==> config.mk <==
export PLATFORM = ihp-sg13g2
export DESIGN_NAME = ray_dispatcher_flat
export DESIGN_NICKNAME = d
export VERILOG_FILES = /design/src/rtl/ray_dispatcher_pkg.sv /design/src/rtl/ray_dispatcher_if.sv /design/src/rtl/ray_dispatcher_rr_arbiter.sv /design/src/rtl/ray_dispatcher.sv /design/src/flat_wrapper.sv
export SDC_FILE = /design/constraint.sdc
export NUM_CORES = 1
export LEC_CHECK = 0
export ABC_AREA = 0
export BUFFER_PORTS_ARGS = -buffer_cell sg13g2_buf_2
export CELL_PAD_IN_SITES_DETAIL_PLACEMENT = 1
export CELL_PAD_IN_SITES_GLOBAL_PLACEMENT = 1
export CORE_MARGIN = 20
export CORE_UTILIZATION = 48
export DETAILED_ROUTE_END_ITERATION = 8
export PLACE_DENSITY = 0.87
export SLEW_MARGIN = 10
export SYNTH_ARGS = -nofsm -noshare
export SYNTH_HDL_FRONTEND = slang
export SYNTH_SLANG_ARGS = --single-unit
export TNS_END_PERCENT = 30
==> constraint.sdc <==
create_clock -name clock -period 2.5 [get_ports clock]
set_input_delay 0 -clock clock [delete_from_list [all_inputs] [get_ports clock]]
set_output_delay 0 -clock clock [all_outputs]
set_load 0.05 [all_outputs]
==> src/rtl/ray_dispatcher_pkg.sv <==
// Shared types and default sizing for the ray dispatcher and its arbiter.
package ray_dispatcher_pkg;

  localparam int NUM_UNITS_DEF      = 4;
  localparam int POSITION_WIDTH_DEF = 16;
  localparam int ADDRESS_WIDTH_DEF  = 32;
  localparam int COUNT_WIDTH_DEF    = 24;

  typedef logic signed [2:0][POSITION_WIDTH_DEF-1:0] vec_t;

  typedef enum logic [1:0] {
    IDLE   = 2'd0,
    LAUNCH = 2'd1,
    RUN    = 2'd2,
    DONE   = 2'd3
  } dispatch_state_e;

endpackage

==> src/rtl/ray_dispatcher_if.sv <==
// Frame control, generator handshake and ray-unit issue bus of the dispatcher.
interface ray_dispatcher_if #(
  parameter int NUM_UNITS      = 4,
  parameter int POSITION_WIDTH = 16,
  parameter int ADDRESS_WIDTH  = 32,
  parameter int COUNT_WIDTH    = 24
);
  logic                                  frameStart;
  logic                                  busy;
  logic                                  frameDone;
  logic [COUNT_WIDTH-1:0]                rayCount;
  logic                                  genStart;
  logic                                  genBusy;
  logic signed [2:0][POSITION_WIDTH-1:0] genV;
  logic [ADDRESS_WIDTH-1:0]              genAddress;
  logic                                  genValid;
  logic                                  genReady;
  logic                                  genRayBusy;
  logic signed [2:0][POSITION_WIDTH-1:0] unitV;
  logic [ADDRESS_WIDTH-1:0]              unitAddress;
  logic [NUM_UNITS-1:0]                  unitStart;
  logic [NUM_UNITS-1:0]                  unitReady;
  logic [NUM_UNITS-1:0]                  unitBusy;

  modport master (
    input  frameStart, genBusy, genV, genAddress, genValid, unitReady, unitBusy,
    output busy, frameDone, rayCount, genStart, genReady, genRayBusy,
           unitV, unitAddress, unitStart
  );

  modport slave (
    output frameStart, genBusy, genV, genAddress, genValid, unitReady, unitBusy,
    input  busy, frameDone, rayCount, genStart, genReady, genRayBusy,
           unitV, unitAddress, unitStart
  );
endinterface

==> src/rtl/ray_dispatcher_rr_arbiter.sv <==
// Combinational round-robin arbiter: grants the first request at or after ptr, wrapping to the lowest.
module rr_arbiter #(
  parameter  int N  = 4,
  localparam int IW = (N > 1) ? $clog2(N) : 1
) (
  input  logic [N-1:0]  req,
  input  logic [IW-1:0] ptr,
  output logic [N-1:0]  grant,
  output logic [IW-1:0] grant_idx,
  output logic          any
);

  always_comb begin
    grant     = '0;
    grant_idx = '0;
    any       = 1'b0;
    for (int i = 0; i < N; i++) begin
      if (!any && req[i] && (i >= int'(ptr))) begin
        any          = 1'b1;
        grant[i]     = 1'b1;
        grant_idx    = IW'(i);
      end
    end
    // Nothing at or above ptr: wrap around to the lowest requester.
    for (int i = 0; i < N; i++) begin
      if (!any && req[i]) begin
        any          = 1'b1;
        grant[i]     = 1'b1;
        grant_idx    = IW'(i);
      end
    end
  end

endmodule

==> src/rtl/ray_dispatcher.sv <==
// Frame sequencer and round-robin ray distributor between the camera-ray generator and the ray units.
// A one-entry holding register decouples the generator; issue strobe and broadcast ray data are registered.
module ray_dispatcher
  import ray_dispatcher_pkg::*;
#(
  parameter int NUM_UNITS      = NUM_UNITS_DEF,
  parameter int POSITION_WIDTH = POSITION_WIDTH_DEF,
  parameter int ADDRESS_WIDTH  = ADDRESS_WIDTH_DEF,
  parameter int COUNT_WIDTH    = COUNT_WIDTH_DEF
) (
  input logic              clock,
  input logic              reset,
  ray_dispatcher_if.master bus
);
  localparam int PTR_W = (NUM_UNITS > 1) ? $clog2(NUM_UNITS) : 1;
  typedef logic signed [2:0][POSITION_WIDTH-1:0] ray_vec_t;

  dispatch_state_e          state_q, state_d;
  logic                     hold_vld_q, hold_vld_d;
  ray_vec_t                 hold_v_q, hold_v_d;
  logic [ADDRESS_WIDTH-1:0] hold_addr_q, hold_addr_d;
  logic [NUM_UNITS-1:0]     unit_start_q, unit_start_d;
  ray_vec_t                 unit_v_q, unit_v_d;
  logic [ADDRESS_WIDTH-1:0] unit_addr_q, unit_addr_d;
  logic [COUNT_WIDTH-1:0]   ray_count_q, ray_count_d;
  logic [PTR_W-1:0]         rr_ptr_q, rr_ptr_d;

  logic [NUM_UNITS-1:0] eligible, grant;
  logic [PTR_W-1:0]     grant_idx;
  logic                 any_eligible, issue, gen_rdy, transfer;

  // A unit strobed this cycle has not yet dropped its ready, so it is masked.
  assign eligible = bus.unitReady & ~unit_start_q;

  rr_arbiter #(.N(NUM_UNITS)) u_arb (
    .req       (eligible),
    .ptr       (rr_ptr_q),
    .grant     (grant),
    .grant_idx (grant_idx),
    .any       (any_eligible)
  );

  assign issue    = hold_vld_q & any_eligible;
  assign gen_rdy  = ~hold_vld_q | issue;
  assign transfer = bus.genValid & gen_rdy;

  always_comb begin
    hold_vld_d   = hold_vld_q;
    hold_v_d     = hold_v_q;
    hold_addr_d  = hold_addr_q;
    unit_start_d = '0;
    unit_v_d     = unit_v_q;
    unit_addr_d  = unit_addr_q;
    ray_count_d  = ray_count_q;
    rr_ptr_d     = rr_ptr_q;
    if (issue) begin
      hold_vld_d   = 1'b0;
      unit_start_d = grant;
      unit_v_d     = hold_v_q;
      unit_addr_d  = hold_addr_q;
      rr_ptr_d     = (int'(grant_idx) == NUM_UNITS - 1) ? '0 : grant_idx + PTR_W'(1);
      if (!(&ray_count_q)) ray_count_d = ray_count_q + COUNT_WIDTH'(1);
    end
    if (transfer) begin
      hold_vld_d  = 1'b1;
      hold_v_d    = bus.genV;
      hold_addr_d = bus.genAddress;
    end
    if (state_q == IDLE && bus.frameStart) ray_count_d = '0;
  end

  always_ff @(posedge clock or negedge reset) begin
    if (!reset) begin
      hold_vld_q   <= 1'b0;
      hold_v_q     <= '0;
      hold_addr_q  <= '0;
      unit_start_q <= '0;
      unit_v_q     <= '0;
      unit_addr_q  <= '0;
      ray_count_q  <= '0;
      rr_ptr_q     <= '0;
    end else begin
      hold_vld_q   <= hold_vld_d;
      hold_v_q     <= hold_v_d;
      hold_addr_q  <= hold_addr_d;
      unit_start_q <= unit_start_d;
      unit_v_q     <= unit_v_d;
      unit_addr_q  <= unit_addr_d;
      ray_count_q  <= ray_count_d;
      rr_ptr_q     <= rr_ptr_d;
    end
  end

  always_ff @(posedge clock or negedge reset) begin
    if (!reset) state_q <= IDLE;
    else        state_q <= state_d;
  end

  always_comb begin
    state_d = state_q;
    case (state_q)
      IDLE:    if (bus.frameStart) state_d = LAUNCH;
      LAUNCH:  state_d = RUN;
      RUN:     if (!bus.genBusy && !hold_vld_q && (unit_start_q == '0) && (bus.unitBusy == '0))
                 state_d = DONE;
      DONE:    state_d = IDLE;
      default: state_d = IDLE;
    endcase
  end

  always_comb begin
    bus.busy      = (state_q != IDLE);
    bus.genStart  = (state_q == LAUNCH);
    bus.frameDone = (state_q == DONE);
  end

  assign bus.rayCount    = ray_count_q;
  assign bus.genReady    = gen_rdy;
  assign bus.genRayBusy  = hold_vld_q | (|unit_start_q) | (|bus.unitBusy);
  assign bus.unitStart   = unit_start_q;
  assign bus.unitV       = unit_v_q;
  assign bus.unitAddress = unit_addr_q;

endmodule
==> src/flat_wrapper.sv <==
// flat-port wrapper written by rule: the top's interface ports become plain ports
module ray_dispatcher_flat import ray_dispatcher_pkg::*;
#(
  parameter int NUM_UNITS      = NUM_UNITS_DEF,
  parameter int POSITION_WIDTH = POSITION_WIDTH_DEF,
  parameter int ADDRESS_WIDTH  = ADDRESS_WIDTH_DEF,
  parameter int COUNT_WIDTH    = COUNT_WIDTH_DEF
)
  (clock, reset, bus_frameStart, bus_genBusy, bus_genV, bus_genAddress, bus_genValid, bus_unitReady, bus_unitBusy, bus_busy, bus_frameDone, bus_rayCount, bus_genStart, bus_genReady, bus_genRayBusy, bus_unitV, bus_unitAddress, bus_unitStart);
  ray_dispatcher_if #(.NUM_UNITS(NUM_UNITS), .POSITION_WIDTH(POSITION_WIDTH), .ADDRESS_WIDTH(ADDRESS_WIDTH), .COUNT_WIDTH(COUNT_WIDTH)) bus_i ();
  input logic clock;
  input logic reset;
  input wire logic [$bits(bus_i.frameStart)-1:0] bus_frameStart;
  input wire logic [$bits(bus_i.genBusy)-1:0] bus_genBusy;
  input wire logic [$bits(bus_i.genV)-1:0] bus_genV;
  input wire logic [$bits(bus_i.genAddress)-1:0] bus_genAddress;
  input wire logic [$bits(bus_i.genValid)-1:0] bus_genValid;
  input wire logic [$bits(bus_i.unitReady)-1:0] bus_unitReady;
  input wire logic [$bits(bus_i.unitBusy)-1:0] bus_unitBusy;
  output wire logic [$bits(bus_i.busy)-1:0] bus_busy;
  output wire logic [$bits(bus_i.frameDone)-1:0] bus_frameDone;
  output wire logic [$bits(bus_i.rayCount)-1:0] bus_rayCount;
  output wire logic [$bits(bus_i.genStart)-1:0] bus_genStart;
  output wire logic [$bits(bus_i.genReady)-1:0] bus_genReady;
  output wire logic [$bits(bus_i.genRayBusy)-1:0] bus_genRayBusy;
  output wire logic [$bits(bus_i.unitV)-1:0] bus_unitV;
  output wire logic [$bits(bus_i.unitAddress)-1:0] bus_unitAddress;
  output wire logic [$bits(bus_i.unitStart)-1:0] bus_unitStart;
  assign bus_i.frameStart = bus_frameStart;
  assign bus_i.genBusy = bus_genBusy;
  assign bus_i.genV = bus_genV;
  assign bus_i.genAddress = bus_genAddress;
  assign bus_i.genValid = bus_genValid;
  assign bus_i.unitReady = bus_unitReady;
  assign bus_i.unitBusy = bus_unitBusy;
  assign bus_busy = bus_i.busy;
  assign bus_frameDone = bus_i.frameDone;
  assign bus_rayCount = bus_i.rayCount;
  assign bus_genStart = bus_i.genStart;
  assign bus_genReady = bus_i.genReady;
  assign bus_genRayBusy = bus_i.genRayBusy;
  assign bus_unitV = bus_i.unitV;
  assign bus_unitAddress = bus_i.unitAddress;
  assign bus_unitStart = bus_i.unitStart;
  ray_dispatcher #(.NUM_UNITS(NUM_UNITS), .POSITION_WIDTH(POSITION_WIDTH), .ADDRESS_WIDTH(ADDRESS_WIDTH), .COUNT_WIDTH(COUNT_WIDTH)) u_core (.clock(clock), .reset(reset), .bus(bus_i));
endmodule
==> Word-level counts from Yosys, hierarchy flattened <==
Index checks and enable logic that the tools add are counted.
{ "totals": {"ff_bits": 193, "in_bits": 93, "out_inout_bits": 113, "elab_cells": 99} }
{ "classes": {"addsub": 2, "magnitude_cmp": 3, "n_eq_ne": 7, "mux": 32, "n_bitwise": 8, "reduce_logical": 34} }
{ "ops": {"columns": ["cell", "n"], "rows": [
  ["two-way mux 24 bit", 3],
  ["adder 24 x 1 -> 24 bit (second input constant)", 1],
  ["AND reduction 24 bit", 1],
  ["two-way mux 1 bit", 18],
  ["two-way mux 2 bit", 9],
  ["logical AND 1 bit", 14],
  ["zero test 1 bit", 9],
  ["zero test 4 bit", 2],
  ["case mux 2 bit (4 select lines)", 1],
  ["OR reduction 4 bit", 2],
  ["nonzero test 2 bit", 3],
  ["AND 4 bit", 1],
  ["equality test 2 x 1 -> 1 bit (second input constant)", 2],
  ["equality test 2 bit (second input constant)", 2],
  ["greater-or-equal comparator 1 x 2 -> 1 bit (first input constant)", 2],
  ["two-way mux 4 bit", 1],
  ["!= test 2 bit (second input constant)", 2],
  ["inverter 4 bit", 1],
  ["AND reduction 2 bit", 2],
  ["bitwise OR 1 bit", 3],
  ["adder 2 x 1 -> 2 bit (second input constant)", 1],
  ["AND 1 bit", 2],
  ["greater-or-equal comparator 2 bit (first input constant)", 1],
  ["zero test 2 bit", 1],
  ["other kinds (2)", 2]
]} }

==> Longest topological paths before layout <==
Gate-level depths: netlist (run 1).
{ "logic_depth": {"word_depth": 31, "depth_mapped": 8, "mapped_depth_nobuf": 5} }

==> Cells and area by module <==
A second synthesis (run 1) with hierarchy kept.
{ "hier_totals": {"hier_cells": 585, "area_unflattened_um2": 14640.4} }
{ "by_module_without_submodules": {"columns": ["module", "n_inst", "cells_each", "area_per_inst_um2", "seq_area_each_um2"], "rows": [
  ["ray_dispatcher", 1, 548, 14292.0, 9454.8],
  ["rr_arbiter", 1, 37, 348.4, 0.0]
]} }

==> Worst setup path after synthesis (run 1) <==
Ideal clock, no wire load.
{ "synth_path": {"path_type": "flip-flop to flip-flop", "from": "register u_core.unit_start_q[3], in the netlist u_core.bus.unitStart[3]", "to": "register u_core.hold_addr_q[0]", "setup_time_ps": 117, "arrival_time_ps": 1510, "required_ps": 2383, "path_slack_ps": 873, "stages_incl_launch_ff": 8, "n_path_buf": 2, "synth_period_minus_slack_ps": 1627, "path_cell_list": "dfrbpq_1 -> nor2b_2 -> nor4_2 -> nand2_1 -> and2_1 -> buf_4 -> buf_8 -> mux2_1"} }
{ "synth_between": {"elab_chain_len": 19} }
{ "synth_rtl": {"columns": ["element", "line_no", "source"], "rows": [
  ["from (decl)", "ray_dispatcher.sv:22", "logic [NUM_UNITS-1:0] unit_start_q, unit_start_d;"],
  ["from (signal assigned)", "ray_dispatcher.sv:86", "unit_start_q <= unit_start_d;"],
  ["inverter 4 bit *", "ray_dispatcher.sv:33", "assign eligible = bus.unitReady & ~unit_start_q;"],
  ["AND 4 bit *", "ray_dispatcher.sv:33", null],
  ["logical AND 1 bit", "ray_dispatcher_rr_arbiter.sv:18", "if (!any && req[i] && (i >= int'(ptr))) begin"],
  ["two-way mux 1 bit", "ray_dispatcher_rr_arbiter.sv:18", null],
  ["zero test 1 bit", "ray_dispatcher_rr_arbiter.sv:26", "if (!any && req[i]) begin"],
  ["logical AND 1 bit", "ray_dispatcher_rr_arbiter.sv:26", null],
  ["two-way mux 1 bit", "ray_dispatcher_rr_arbiter.sv:26", null],
  ["zero test 1 bit", "ray_dispatcher_rr_arbiter.sv:26", null],
  ["(+4 left out)", null, null],
  ["two-way mux 1 bit", "ray_dispatcher_rr_arbiter.sv:26", null],
  ["zero test 1 bit", "ray_dispatcher_rr_arbiter.sv:26", null],
  ["logical AND 1 bit", "ray_dispatcher_rr_arbiter.sv:26", null],
  ["two-way mux 1 bit *", "ray_dispatcher_rr_arbiter.sv:26", null],
  ["AND 1 bit *", "ray_dispatcher.sv:43", "assign issue = hold_vld_q & any_eligible;"],
  ["bitwise OR 1 bit *", "ray_dispatcher.sv:44", "assign gen_rdy = ~hold_vld_q | issue;"],
  ["net bus_genReady", "flat_wrapper.sv:24", "output wire logic [$bits(bus_i.genReady)-1:0] bus_genReady;"],
  ["AND 1 bit *", "ray_dispatcher.sv:45", "assign transfer = bus.genValid & gen_rdy;"],
  ["to (signal assigned)", "ray_dispatcher.sv:85", "hold_addr_q <= hold_addr_d;"],
  ["to (decl)", "ray_dispatcher.sv:21", "logic [ADDRESS_WIDTH-1:0] hold_addr_q, hold_addr_d;"]
]} }
Mark *: on every way through the listed nets, which the timed path passes. The rest lies on a longest branch.
A chain may end at the register's enable or synchronous reset.

==> Worst setup path in the final report (run 1) <==
{ "layout_path": {"from": "register u_core.unit_start_q[0], in the netlist u_core.bus.unitStart[0]", "to": "register u_core.unit_v_q (netlist bit u_core.bus.unitV[3])"} }
{ "layout_between": {"elab_chain_len": 28} }
{ "layout_rtl": {"columns": ["element", "line_no", "source"], "rows": [
  ["inverter 4 bit *", "ray_dispatcher.sv:33", null],
  ["AND 4 bit *", "ray_dispatcher.sv:33", null],
  ["logical AND 1 bit", "ray_dispatcher_rr_arbiter.sv:18", null],
  ["two-way mux 1 bit", "ray_dispatcher_rr_arbiter.sv:18", null],
  ["zero test 1 bit", "ray_dispatcher_rr_arbiter.sv:18", null],
  ["logical AND 1 bit (2 in series)", "ray_dispatcher_rr_arbiter.sv:18", null],
  ["two-way mux 1 bit", "ray_dispatcher_rr_arbiter.sv:18", null],
  ["zero test 1 bit", "ray_dispatcher_rr_arbiter.sv:18", null],
  ["(+11 left out)", null, null],
  ["two-way mux 1 bit *", "ray_dispatcher_rr_arbiter.sv:26", null],
  ["zero test 1 bit", "ray_dispatcher_rr_arbiter.sv:26", null],
  ["logical AND 1 bit", "ray_dispatcher_rr_arbiter.sv:26", null],
  ["two-way mux 1 bit *", "ray_dispatcher_rr_arbiter.sv:26", null],
  ["zero test 1 bit", "ray_dispatcher_rr_arbiter.sv:26", null],
  ["logical AND 1 bit", "ray_dispatcher_rr_arbiter.sv:26", null],
  ["two-way mux 1 bit *", "ray_dispatcher_rr_arbiter.sv:26", null],
  ["AND 1 bit *", "ray_dispatcher.sv:43", null],
  ["to (signal assigned)", "ray_dispatcher.sv:87", "unit_v_q <= unit_v_d;"],
  ["to (decl)", "ray_dispatcher.sv:23", "ray_vec_t unit_v_q, unit_v_d;"]
]} }
Every way passes the cells marked *; elsewhere a longest branch is shown, timed or not.

==> results.md, run 1 <==
- Status: finished with violations
- Failing checks: fanout limit
- Hold Vio Cnt, Final: 0
- Post-synthesis xor/xnor area fraction: 0.001002
- Post-synthesis mux area share: 0.2067
- Synthesized cell area: 14480 µm²
- Commonest cells in the netlist: 193 x dfrbpq_1, 165 x mux2_1, 20 x o21ai_1, 18 x a21oi_1
- Combinational power share: 0.177
- CP arrival: ~2.0 ns
- Final Max Tran Viols: 0
- Worst-Margin Slew: 0.4465 ns
- Clk network pwr share: 0.300
- CTS Buffer Depth: 3
- Largest net degree at the start of global routing: 17
- Vias/cell: 6.448
- Leading post-synthesis cells by cell area: dfrbpq_1 65%, mux2_1 21%, buf_8 1.3%
- Switching share of total power: 0.2402
- Sink Count: 193
- Row count: 45
- Fin crit share: 0.7082
- Die Y: approximately 210 µm
- Final nets: 1022
- Die Width: 213.7 µm
- Via count: 5984
- Clock root cell: buf_8
- # Taps: 0
- Seq/Total Area, Yosys: 0.6528
- Setup Skew: between 0.01 and 0.015 ns
- Worst skew pair latency: 0.38 ns
- Net count after synthesis: 648
- Power Internal: about 7.3 mW
- I/O pin total: 206
- Htree depth: 5
- RSZ-0062 raised after global routing: false
- Placer Congestion: 0.5797
- Final worst path period need: 1.770 ns
- Peak supply drop: 7.890 mV
- Lkg Pwr: 725.2 nW
- Switch Pwr: 2.323 mW
- Num CTS Buffers: 49
- Maximum clock rate: 564.8 MHz
- Die area: 45670 µm²
- Max-fanout violation count: 1
- Top-count cell post-synth: dfrbpq_1
- Hpwl dp: 24200 µm
- Iter 0 DRT Violations: 277
- Max_slew headroom: 0.8219
- Yosys top cell by area: dfrbpq_1
- Syn Area/Cell: 26.10 µm²
- CP max FO: 8
- Critical Path RT: 2.75 ns
- FILL cells: 1574
- Prevailing post-synth register cell: dfrbpq_1
- Clock slew at reported path FFs: 0.03 ns
- Share of layout cells above drive strength 1: 0.2813
- DRC viols: 0
- Synth Warn #: 1
- Fin Hold WS: 0.08857 ns
- Layout area overhead: 33.57%
- First-pass GRT wire length: 55250 µm
- Simple-Gate Fraction of Synth Area: 0.07666
- Register share of total power: 0.523
- Syn Inst Count: approximately 560
- Ant. Diodes: 0
- Final setup vio count: 0
- Port bufs: 205
- Critical path class: reg2reg
- Post-Route Setup TNS: 0 ns
- PwrDens: around 500 nW/µm²
- Pre-antenna DRT Iters: 4
- Compound-Gate Fraction of Synth Area: 0.03094
- CP Launch Type: register
- Gr ovfl total: 0
- Setup crit end kind: register
- CTS tree: built
- Largest family of logic cells by synthesized area: multiplexers
- Max Cap Violations: 0
- Final ANT Viol Nets: 0
- Final WL: 37700 µm
- Hold Crit Class: in2async
- Post-CTS resize count: 0
- Tot GR Track Use: 0.1104
- Distinct cells, synth: 30
- Routed len/inst: 40.63 µm
- Yosys reg bits: 193
- Post-synth top area share: 0.6528
- Worst R2R Setup Slack: about 0.73 ns
- Initial antenna violation count: 0
- Vias in the first global route: 6444
- Initial core utilization: 0.4914
- Core area: 29470 µm²
==> cells in the final DEF (no fill, tap or decap) <==
cell type / n
inv_1: 10
nand3_1: 8
or3_1: 10
and4_1: 4
and2_1: 12
and3_1: 7
a21o_1: 3
buf_8: 33
xor2_1: 1
buf_2: 207
o21ai_1: 20
buf_16: 16
buf_1: 60
a221oi_1: 3
dlygate4sd3_1: 89
a22oi_1: 2
nor4_1: 2
nand2b_1: 3
or4_1: 3
a21oi_1: 18
nor3_1: 9
nor4_2: 3
nor2b_2: 2
nand4_1: 12
nand2_1: 11
or2_1: 1
nor2b_1: 7
nand3b_1: 1
dfrbpq_1: 193
mux2_1: 165
nor2_1: 13
==> registers in the layout, summed over array words and instances, names as in the netlist <==
signal	flops
u_core.hold_v_q	48
u_core.bus.unitAddress	32
u_core.hold_addr_q	32
u_core.state_q	2
u_core.hold_vld_q	1
u_core.bus.unitStart	4
u_core.rr_ptr_q	2
u_core.bus.rayCount	24
u_core.bus.unitV	48
==> through the flow <==
stage	instances	utilization	total power [mW]	instance area [µm²]	worst slack, ns
5_1_grt	928	0.6564	9.936	19350	0.6048
4_1_cts	928	0.6564	9.576	19350	0.7547
6_report	928	0.6564	9.668	19350	0.7295
2_1_floorplan	555	-	6.056	14480	0.8725
3_5_place_dp	789	0.5559	6.634	16380	0.7750
3_3_place_gp	789	0.5559	6.560	16380	0.8589
==> kinds of logic (layout without fill, tap and decap cells) <==
kind of cell	Yosys count	in the layout
flops	193	193
mux	165	165
simple gates	108	108
xor+xnor	1	1
compound gates	46	46
buf+inv	42	415
==> power groups by stage <==
stage,combinational (mW),clock [mW],sequential [mW]
6_report,1.71,2.90,5.06
5_1_grt,1.80,3.03,5.10
4_1_cts,1.69,2.85,5.04
3_5_place_dp,1.58,0,5.05
3_3_place_gp,1.53,0,5.03
2_1_floorplan,0.540,0,5.52
==> metal layers <==
layer,wire [µm],global-route usage
Metal3,14330,0.1448
Metal5,0,0
Metal4,814,0.003223
Metal2,22560,0.3137
==> repair_timing <==
action,CTS,global route
hold buffers,89,0
setup buffers,0,0
endpoints found under the hold margin,91,0
==> final timing paths <==
check	start	endpoint	depth (start not counted)
worst max-delay path	u_core.bus.unitStart[0]$_DFF_PN0_	u_core.bus.unitV[3]$_DFFE_PN0P_	7
worst min-delay path	reset	u_core.hold_v_q[41]$_DFFE_PN0P_	2
worst max register to register	u_core.bus.unitStart[0]$_DFF_PN0_	u_core.bus.unitV[3]$_DFFE_PN0P_	7
worst min register to register	u_core.bus.unitAddress[30]$_DFFE_PN0P_	u_core.bus.unitAddress[30]$_DFFE_PN0P_	1
max in group asynchronous	reset	u_core.hold_v_q[28]$_DFFE_PN0P_	4
min in group clock	bus_frameStart	u_core.bus.rayCount[12]$_DFFE_PN0P_	3
==> critical path, cell delays in order (launching register included) <==
cell,delay [ns]
dfrbpq_1,0.21
nor2b_2,0.08
or4_1,0.30
nand2_1,0.21
buf_2,0.20
buf_2,0.17
buf_1,0.24
mux2_1,0.23
==> final cells by class <==
cell class,instances,area (µm²),share of cell area
sequential,193,9455,0.4887
clock inverter,1,5.443,0.0002813
multi-input combinational,320,4567,0.2361
timing repair buffer,356,3767,0.1947
clock buffer,49,1504,0.07775
inverter,9,48.99,0.002532
Power figures use the tool's default switching activity.
==> inputs of run 2 (changes only) <==
--- a/config.mk
+++ b/config.mk
@@ -5,14 +5,14 @@
 export SDC_FILE = /design/constraint.sdc
 export NUM_CORES = 1
 export LEC_CHECK = 0
-export ABC_AREA = 0
+export ABC_AREA = 1
 export BUFFER_PORTS_ARGS = -buffer_cell sg13g2_buf_2
 export CELL_PAD_IN_SITES_DETAIL_PLACEMENT = 1
 export CELL_PAD_IN_SITES_GLOBAL_PLACEMENT = 1
 export CORE_MARGIN = 20
-export CORE_UTILIZATION = 48
+export CORE_UTILIZATION = 39
 export DETAILED_ROUTE_END_ITERATION = 8
-export PLACE_DENSITY = 0.87
+export PLACE_DENSITY = 0.78
 export SLEW_MARGIN = 10
 export SYNTH_ARGS = -nofsm -noshare
 export SYNTH_HDL_FRONTEND = slang
==> constraint.sdc (replaced) <==
create_clock -name clock -period 1.4 [get_ports clock]
set_input_delay 0 -clock clock [delete_from_list [all_inputs] [get_ports clock]]
set_output_delay 0 -clock clock [all_outputs]
set_load 0.05 [all_outputs]
==> run 2 against run 1 <==
The run ends with fanout limit, setup timing unresolved. Count of clock-buffer cells in the layout is 1 higher. Flip-flop and latch count unchanged. Total power increased by 92%. Highest routed layer is now Metal5.
==> results.md, run 2 <==
- Status: finished with violations
- Failing checks: fanout limit, setup timing
- Critical path class: reg2reg
- Initial core utilization: 0.3990 (-0.09246)
- Worst-Margin Slew: 0.2524 ns (-0.1941 ns)
- Final WL: 42680 µm (+13%)
- Hold Crit Class: in2reg
- Initial antenna violation count: 0 (unchanged)
- CTS tree: built
- Synthesized cell area: 14550 µm² (+0.45%)
- Die Width: 233.2 µm (+9.1%)
- Prevailing post-synth register cell: dfrbpq_1
- Net count after synthesis: 866 (+34%)
- Worst skew pair latency: 0.38 ns (about the same)
- Ant. Diodes: 0 (unchanged)
- Peak supply drop: 10.08 mV (+28%)
- Hold Vio Cnt, Final: 0 (unchanged)
- Largest net degree at the start of global routing: 17 (unchanged)
- Via count: 7378 (+23%)
- First-pass GRT wire length: 59280 µm (+7.3%)
- Fin Hold WS: 0.003914 ns (-0.08466 ns)
- CP Launch Type: register
- Lkg Pwr: 950.2 nW (+31%)
- Commonest non-fill, non-tap cell in the layout: buf_2
- Most frequent cells in the layout: 224 x buf_2, 186 x dfrbpq_1, 112 x buf_1, 85 x inv_1, 85 x dlygate4sd3_1
- Max Cap Violations: 0 (unchanged)
- Maximum clock rate: 530.0 MHz (-6.2%)
- PwrDens: 803.9 nW/µm² (+61%)
- Synth Warn #: 1 (unchanged)
- Yosys reg bits: 193 (unchanged)
- Vias in the first global route: 7596 (+18%)
- Max_slew headroom: 0.8994 (+0.07742)
- Core area: 36470 µm² (+24%)
- Critical Path RT: 1.64 ns (-1.11 ns)
- Share of layout cells above drive strength 1: 0.4055 (+0.1242)
- Iter 0 DRT Violations: 478 (+73%)
- Row count: 50 (+11%)
- Htree depth: 5 (unchanged)
- DRC viols: 0 (unchanged)
- Final WS setup: -0.4868 ns (-1.216 ns)
- Final worst path period need: 1.887 ns (+0.1164 ns)
- Leading post-synthesis cells by cell area: dfrbpq_1 65%, nand2_1 5.3%, mux2_1 5.0%
- Yosys top cell by area: dfrbpq_1
- RSZ-0062 raised after global routing: true
- Final setup vio count: 185 (+185)
- Die Y: 233.2 µm (+9.1%)
- Hpwl dp: 26310 µm (+8.7%)
- Final ANT Viol Nets: 0 (unchanged)
- Routed len/inst: 33.34 µm (-18%)
- CTS Buffer Depth: 3 (unchanged)
- Num CTS Buffers: 49 (unchanged)
- Pre-CTS setup slack: -0.4106 ns (-1.186 ns)
- Layout area overhead: 58.93%
- # Taps: 0 (unchanged)
- Syn Inst Count: 773 (+39%)
- Commonest cells in the netlist: 193 x dfrbpq_1, 107 x nand2_1, 89 x inv_1, 78 x nor2_1, 67 x a21oi_1
- Port bufs: 205 (unchanged)
- Pre-antenna DRT Iters: 4 (unchanged)
- Clock slew at reported path FFs: 0.03 ns (about the same)
- CP max FO: 8 (unchanged)
- Final Max Tran Viols: 0 (unchanged)
- Post-synth top area share: 0.6498 (-0.002931)
- Tot GR Track Use: 0.09522 (-0.01520)
- Final core utilization: 0.6341 (-0.02231)
- I/O pin total: 206 (unchanged)
- Vias/cell: 5.764 (-11%)
- Setup crit end kind: register
- Clock root cell: buf_8
- Seq/Total Area, Yosys: 0.6498 (-0.002931)
- Max-fanout violation count: 1 (unchanged)
- Placer Congestion: 0.5587 (-3.6%)
- Die area: 54360 µm² (+19%)
- Gr ovfl total: 0 (unchanged)
- Syn Area/Cell: 18.82 µm² (-28%)
- Distinct cells, synth: 25 (-17%)
- Final nets: 1373 (+34%)
- Setup Skew: 0.01542 ns (+0.005084 ns)
- Fin crit share: 1.348 (+0.6396)
- CP arrival: 2.13 ns (+0.11 ns)
- Sink Count: 193 (unchanged)
- Top-count cell post-synth: dfrbpq_1
[run 2: cells by family (layout without fill, tap and decap cells)]
group | after synthesis | count (layout) | synth area share
compound gates | 137 | 137 | 0.08654
xor+xnor | 13 | 13 | 0.01297
buf+inv | 133 | 640 | 0.05874
flops | 193 | 193 | 0.6498
mux | 40 | 40 | 0.04988
simple gates | 257 | 257 | 0.1420
[run 2: per-layer routing]
layer / global-route usage / vias up / wire [µm]
Metal5: 0 / - / 1
Metal4: 0.002730 / 2 / 1257
Metal3: 0.1324 / 165 / 16050
Metal2: 0.2605 / 3519 / 25360
Metal1: - / 3692 / -
[run 2: final cells by class]
type | instances | area (µm²)
Clock buffer | 50 | 1511
Sequential cell | 193 | 9468
Timing Repair Buffer | 500 | 6786
Fill cell | 2110 | 13340
Multi-Input combinational cell | 447 | 4861
Clock inverter | 1 | 5.443
Inverter | 89 | 493.5
[run 2: path summary, 6_finish.rpt]
kind | slack [ns] | startpoint | to | cells past startpoint
setup reg to reg | -0.49 | u_core.bus.rayCount[1]$_DFFE_PN0P_ | u_core.bus.rayCount[6]$_DFFE_PN0P_ | 14
max in group asynchronous | 0.54 | reset | u_core.bus.rayCount[8]$_DFFE_PN0P_ | 4
setup / recovery | -0.49 | u_core.bus.rayCount[1]$_DFFE_PN0P_ | u_core.bus.rayCount[6]$_DFFE_PN0P_ | 14
min in group asynchronous | 0.29 | reset | u_core.hold_v_q[36]$_DFFE_PN0P_ | 2
hold / removal | 0.004 | bus_unitBusy[0] | u_core.state_q[0]$_DFFE_PN0P_ | 5
hold reg to reg | 0.29 | u_core.bus.unitV[24]$_DFFE_PN0P_ | u_core.bus.unitV[24]$_DFFE_PN0P_ | 2
[run 2: worst max-delay path: stages (launching register included)]
cell      delay (ns)
dfrbpq_2        0.19
nand2_2         0.06
nor3_2          0.08
nand4_1         0.15
nor3_2          0.13
nand4_1         0.18
nor3_2          0.13
nand3_1         0.13
nor3_2          0.11
nand3_1         0.16
buf_1           0.12
buf_8           0.09
buf_8           0.08
nand4_1         0.06
nand2_1         0.08
[run 2: through the flow]
step	TNS (ns)	cell area, µm²	power [mW]	instances
2_1_floorplan	-59.72	14890	11.10	773
3_3_place_gp	-16.90	17880	12.41	1101
3_5_place_dp	-28.69	17890	12.53	1103
4_1_cts	-15.01	22300	18.19	1276
5_1_grt	-53.78	23120	19.16	1280
6_report	-36.71	23120	18.59	1280
[run 2: repair_timing]
item,CTS,global route
hold buffers,84,1
setup buffers,39,15
pin swaps,11,20
hold endpoints to repair,86,1
setup endpoints to repair,188,190
resized for setup,151,112
[run 2: power breakdown]
part	total [mW]	switching, mW	internal [mW]
logic	4.37	2.63	1.74
clock network	5.19	1.79	3.40
registers	9.02	0.404	8.62
total	18.6	4.82	13.8
==> inputs of run 3 (changes only) <==
--- a/config.mk
+++ b/config.mk
@@ -5,14 +5,14 @@
 export SDC_FILE = /design/constraint.sdc
 export NUM_CORES = 1
 export LEC_CHECK = 0
-export ABC_AREA = 1
 export BUFFER_PORTS_ARGS = -buffer_cell sg13g2_buf_2
 export CELL_PAD_IN_SITES_DETAIL_PLACEMENT = 1
 export CELL_PAD_IN_SITES_GLOBAL_PLACEMENT = 1
 export CORE_MARGIN = 20
-export CORE_UTILIZATION = 39
+export CORE_UTILIZATION = 41
 export DETAILED_ROUTE_END_ITERATION = 8
 export PLACE_DENSITY = 0.78
+export SETUP_SLACK_MARGIN = 0.02
 export SLEW_MARGIN = 10
 export SYNTH_ARGS = -nofsm -noshare
 export SYNTH_HDL_FRONTEND = slang
==> run 3 against run 2 <==
The run ends with fanout limit unresolved. Wire length is 18% lower. Die area fell by 4.4%. Register-to-register slack improved by 0.57 ns. Non-clock buffer count fell by 112. Utilization down 6.4 points. Critical path type unchanged. Highest routed layer is now Metal4.
==> results.md, run 3 (synthesized netlist as in run 1, its figures left out) <==
- Final worst path period need: 1.317 ns (-0.5695 ns)
- FF-to-FF End: u_core.bus.rayCount[19]$_DFFE_PN0P_
- Via count: 5909 (-20%)
- R2r startpoint: u_core.bus.rayCount[7]$_DFFE_PN0P_
- Final nets: 1054 (-23%)
- Core area: 34760 µm² (-4.7%)
- CTS Buffer Depth: 3 (unchanged)
- Clock slew at reported path FFs: 0.03 ns (about the same)
- Worst R2R Path Depth: 6 (-8)
- Worst R2R Setup Slack: 0.08 ns (+0.57 ns)
- Critical path class: reg2reg
- Final ANT Viol Nets: 0 (unchanged)
- Total Power: 17.19 mW (-7.5%)
- Commonest non-fill, non-tap cell in the layout: buf_2
- Max Cap Violations: 0 (unchanged)
- Tot GR Track Use: 0.08822 (-0.006993)
- Hold Crit Class: in2async
- Largest net degree at the start of global routing: 17 (unchanged)
- Setup crit end kind: register
- Port bufs: 205 (unchanged)
- Num CTS Buffers: 49 (unchanged)
- Max_slew headroom: 0.8945 (-0.004817)
- Final setup vio count: 0 (-100%)
- Row count: 49 (-2.0%)
- Final Max Tran Viols: 0 (unchanged)
- Die Width: 228.0 µm (-2.2%)
- Htree depth: 5 (unchanged)
- CP arrival: 1.56 ns (-0.57 ns)
- Final WL: 34890 µm (-18%)
- Share of layout cells above drive strength 1: 0.3195 (-0.08597)
- Max-fanout violation count: 1 (unchanged)
- Worst-Margin Slew: 0.2644 ns (+0.01208 ns)
- Initial antenna violation count: 0 (unchanged)
- Sink Count: 193 (unchanged)
- Fin Hold WS: 0.02339 ns (+0.01948 ns)
- Final WS setup: 0.08268 ns (+0.5695 ns)
- CP Cell Sequence: and3_1 -> nand4_1 -> buf_2 -> or4_1 -> or3_1 -> a21oi_1
- Pre-CTS setup slack: 0.06072 ns (+0.4713 ns)
- Peak supply drop: 13.20 mV (+31%)
- Setup Skew: 0.005756 ns (-0.009659 ns)
- CP max FO: 6 (-2)
- Vias in the first global route: 6575 (-13%)
- Most frequent cells in the layout: 224 x buf_2, 181 x dfrbpq_1, 165 x mux2_1, 89 x dlygate4sd3_1, 68 x buf_1
- Metal3 WL: 14510 µm (-9.6%)
- First-pass GRT wire length: 51840 µm (-13%)
- Die Y: 228.0 µm (-2.2%)
- RSZ-0062 raised after global routing: true
- FILL cells: 2015 (-4.5%)
- Cells after DPL: 819 (-26%)
- Worst skew pair latency: 0.37 ns (about the same)
- # Taps: 0 (unchanged)
- Vias/cell: 6.130 (+6.3%)
- CP max-delay cell: or4_1
- PwrDens: 867.0 nW/µm² (+7.9%)
- Gr ovfl total: 0 (unchanged)
- DRC viols: 0 (unchanged)
- Cell area after layout: 19820 µm² (-14%)
- CTS tree: built
- Fin cells: 964 (-25%)
- Failing checks: fanout limit
- CP Launch Type: register
- Iter 0 DRT Violations: 237 (-50%)
- Status: finished with violations
- Initial core utilization: 0.4167 (+0.01772)
- Ant. Diodes: 0 (unchanged)
- Final core utilization: 0.5703 (-0.06380)
- Layout area overhead: 36.87%
- Placement Cell Area: 16790 µm² (-6.2%)
- Placer Congestion: 0.5754 (+3.0%)
- Post-Route Setup TNS: 0 ns (+36.71 ns)
- Fin crit share: 0.9409 (-0.4068)
- Routed len/inst: 36.19 µm (+8.6%)
- Critical Path RT: 1.64 ns (about the same)
- Maximum clock rate: 759.1 MHz (+43%)
- Pre-antenna DRT Iters: 6 (+2)
- Clock root cell: buf_8
- Lkg Pwr: 1024 nW (+7.8%)
- I/O pin total: 206 (unchanged)
- Hpwl dp: 25130 µm (-4.5%)
- Die area: 51960 µm² (-4.4%)
- CP peak stage delay: 0.28 ns (+0.09 ns)
- WL Metal2: 19660 µm (-23%)
- Routed length on Metal4: 720 µm (-43%)
- Hold Vio Cnt, Final: 0 (unchanged)
==> run 3: cell count changes in the layout (fill, tap and decap cells not counted), moves of 18 or more <==
cell	change
mux2_1	+125
inv_1	-75
nor2_2	-62
nand2_1	-59
o21ai_1	-45
buf_1	-44
a21oi_2	-42
nand2_2	-40
buf_8	-36
buf_16	-33
nand3_1	-18
==> run 3: worst max path at each step <==
stage	cells after the start	slack (ns)	to	from
3_5_place_dp	6	0.06	u_core.bus.rayCount[18]$_DFFE_PN0P_	u_core.bus.rayCount[7]$_DFFE_PN0P_
3_3_place_gp	6	0.12	u_core.bus.unitV[34]$_DFFE_PN0P_	u_core.bus.unitStart[3]$_DFF_PN0_
2_1_floorplan	7	0.01	u_core.bus.rayCount[2]$_DFFE_PN0P_	u_core.bus.rayCount[18]$_DFFE_PN0P_
4_1_cts	6	0.04	u_core.bus.rayCount[18]$_DFFE_PN0P_	u_core.bus.rayCount[7]$_DFFE_PN0P_
6_report	6	0.08	u_core.bus.rayCount[19]$_DFFE_PN0P_	u_core.bus.rayCount[7]$_DFFE_PN0P_
5_1_grt	8	-0.009	u_core.bus.rayCount[22]$_DFFE_PN0P_	u_core.bus.rayCount[7]$_DFFE_PN0P_
==> run 3: what timing repair did <==
item,in CTS,in global routing
hold endpoints to repair,93,0
gates resized for setup,0,6
setup buffers,0,2
hold buffers,89,0
setup endpoints to repair,0,37
==> run 3: layer usage <==
layer   vias to the layer above  GRT usage  part of all wire
Metal1                     2973          -                 -
Metal2                     2854     0.2325              0.56
Metal3                       82     0.1295              0.42
Metal4                        0   0.002721             0.021
Metal5                        -          0                 0
==> run 3: power by group <==
part	internal [mW]	switching, mW
combinational	1.24	1.87
clock	3.42	1.67
sequential	8.56	0.432
total	13.2	3.97
==> run 3: final cells by class <==
type	instances	area, µm²	area share
inverters	9	48.99	0.002471
clock inverters	1	5.443	0.0002746
clock buffers	53	1533	0.07734
repair buffers	388	4164	0.2100
multi-input cells	320	4596	0.2318
flip-flops and latches	193	9477	0.4780
==> run 3: critical path: cells and delay by family (launching register included) <==
kind | cells | cell delay [ns]
buf+inv | 1 | 0.15
compound gates | 1 | 0.07
simple gates | 4 | 0.77
flops | 1 | 0.21
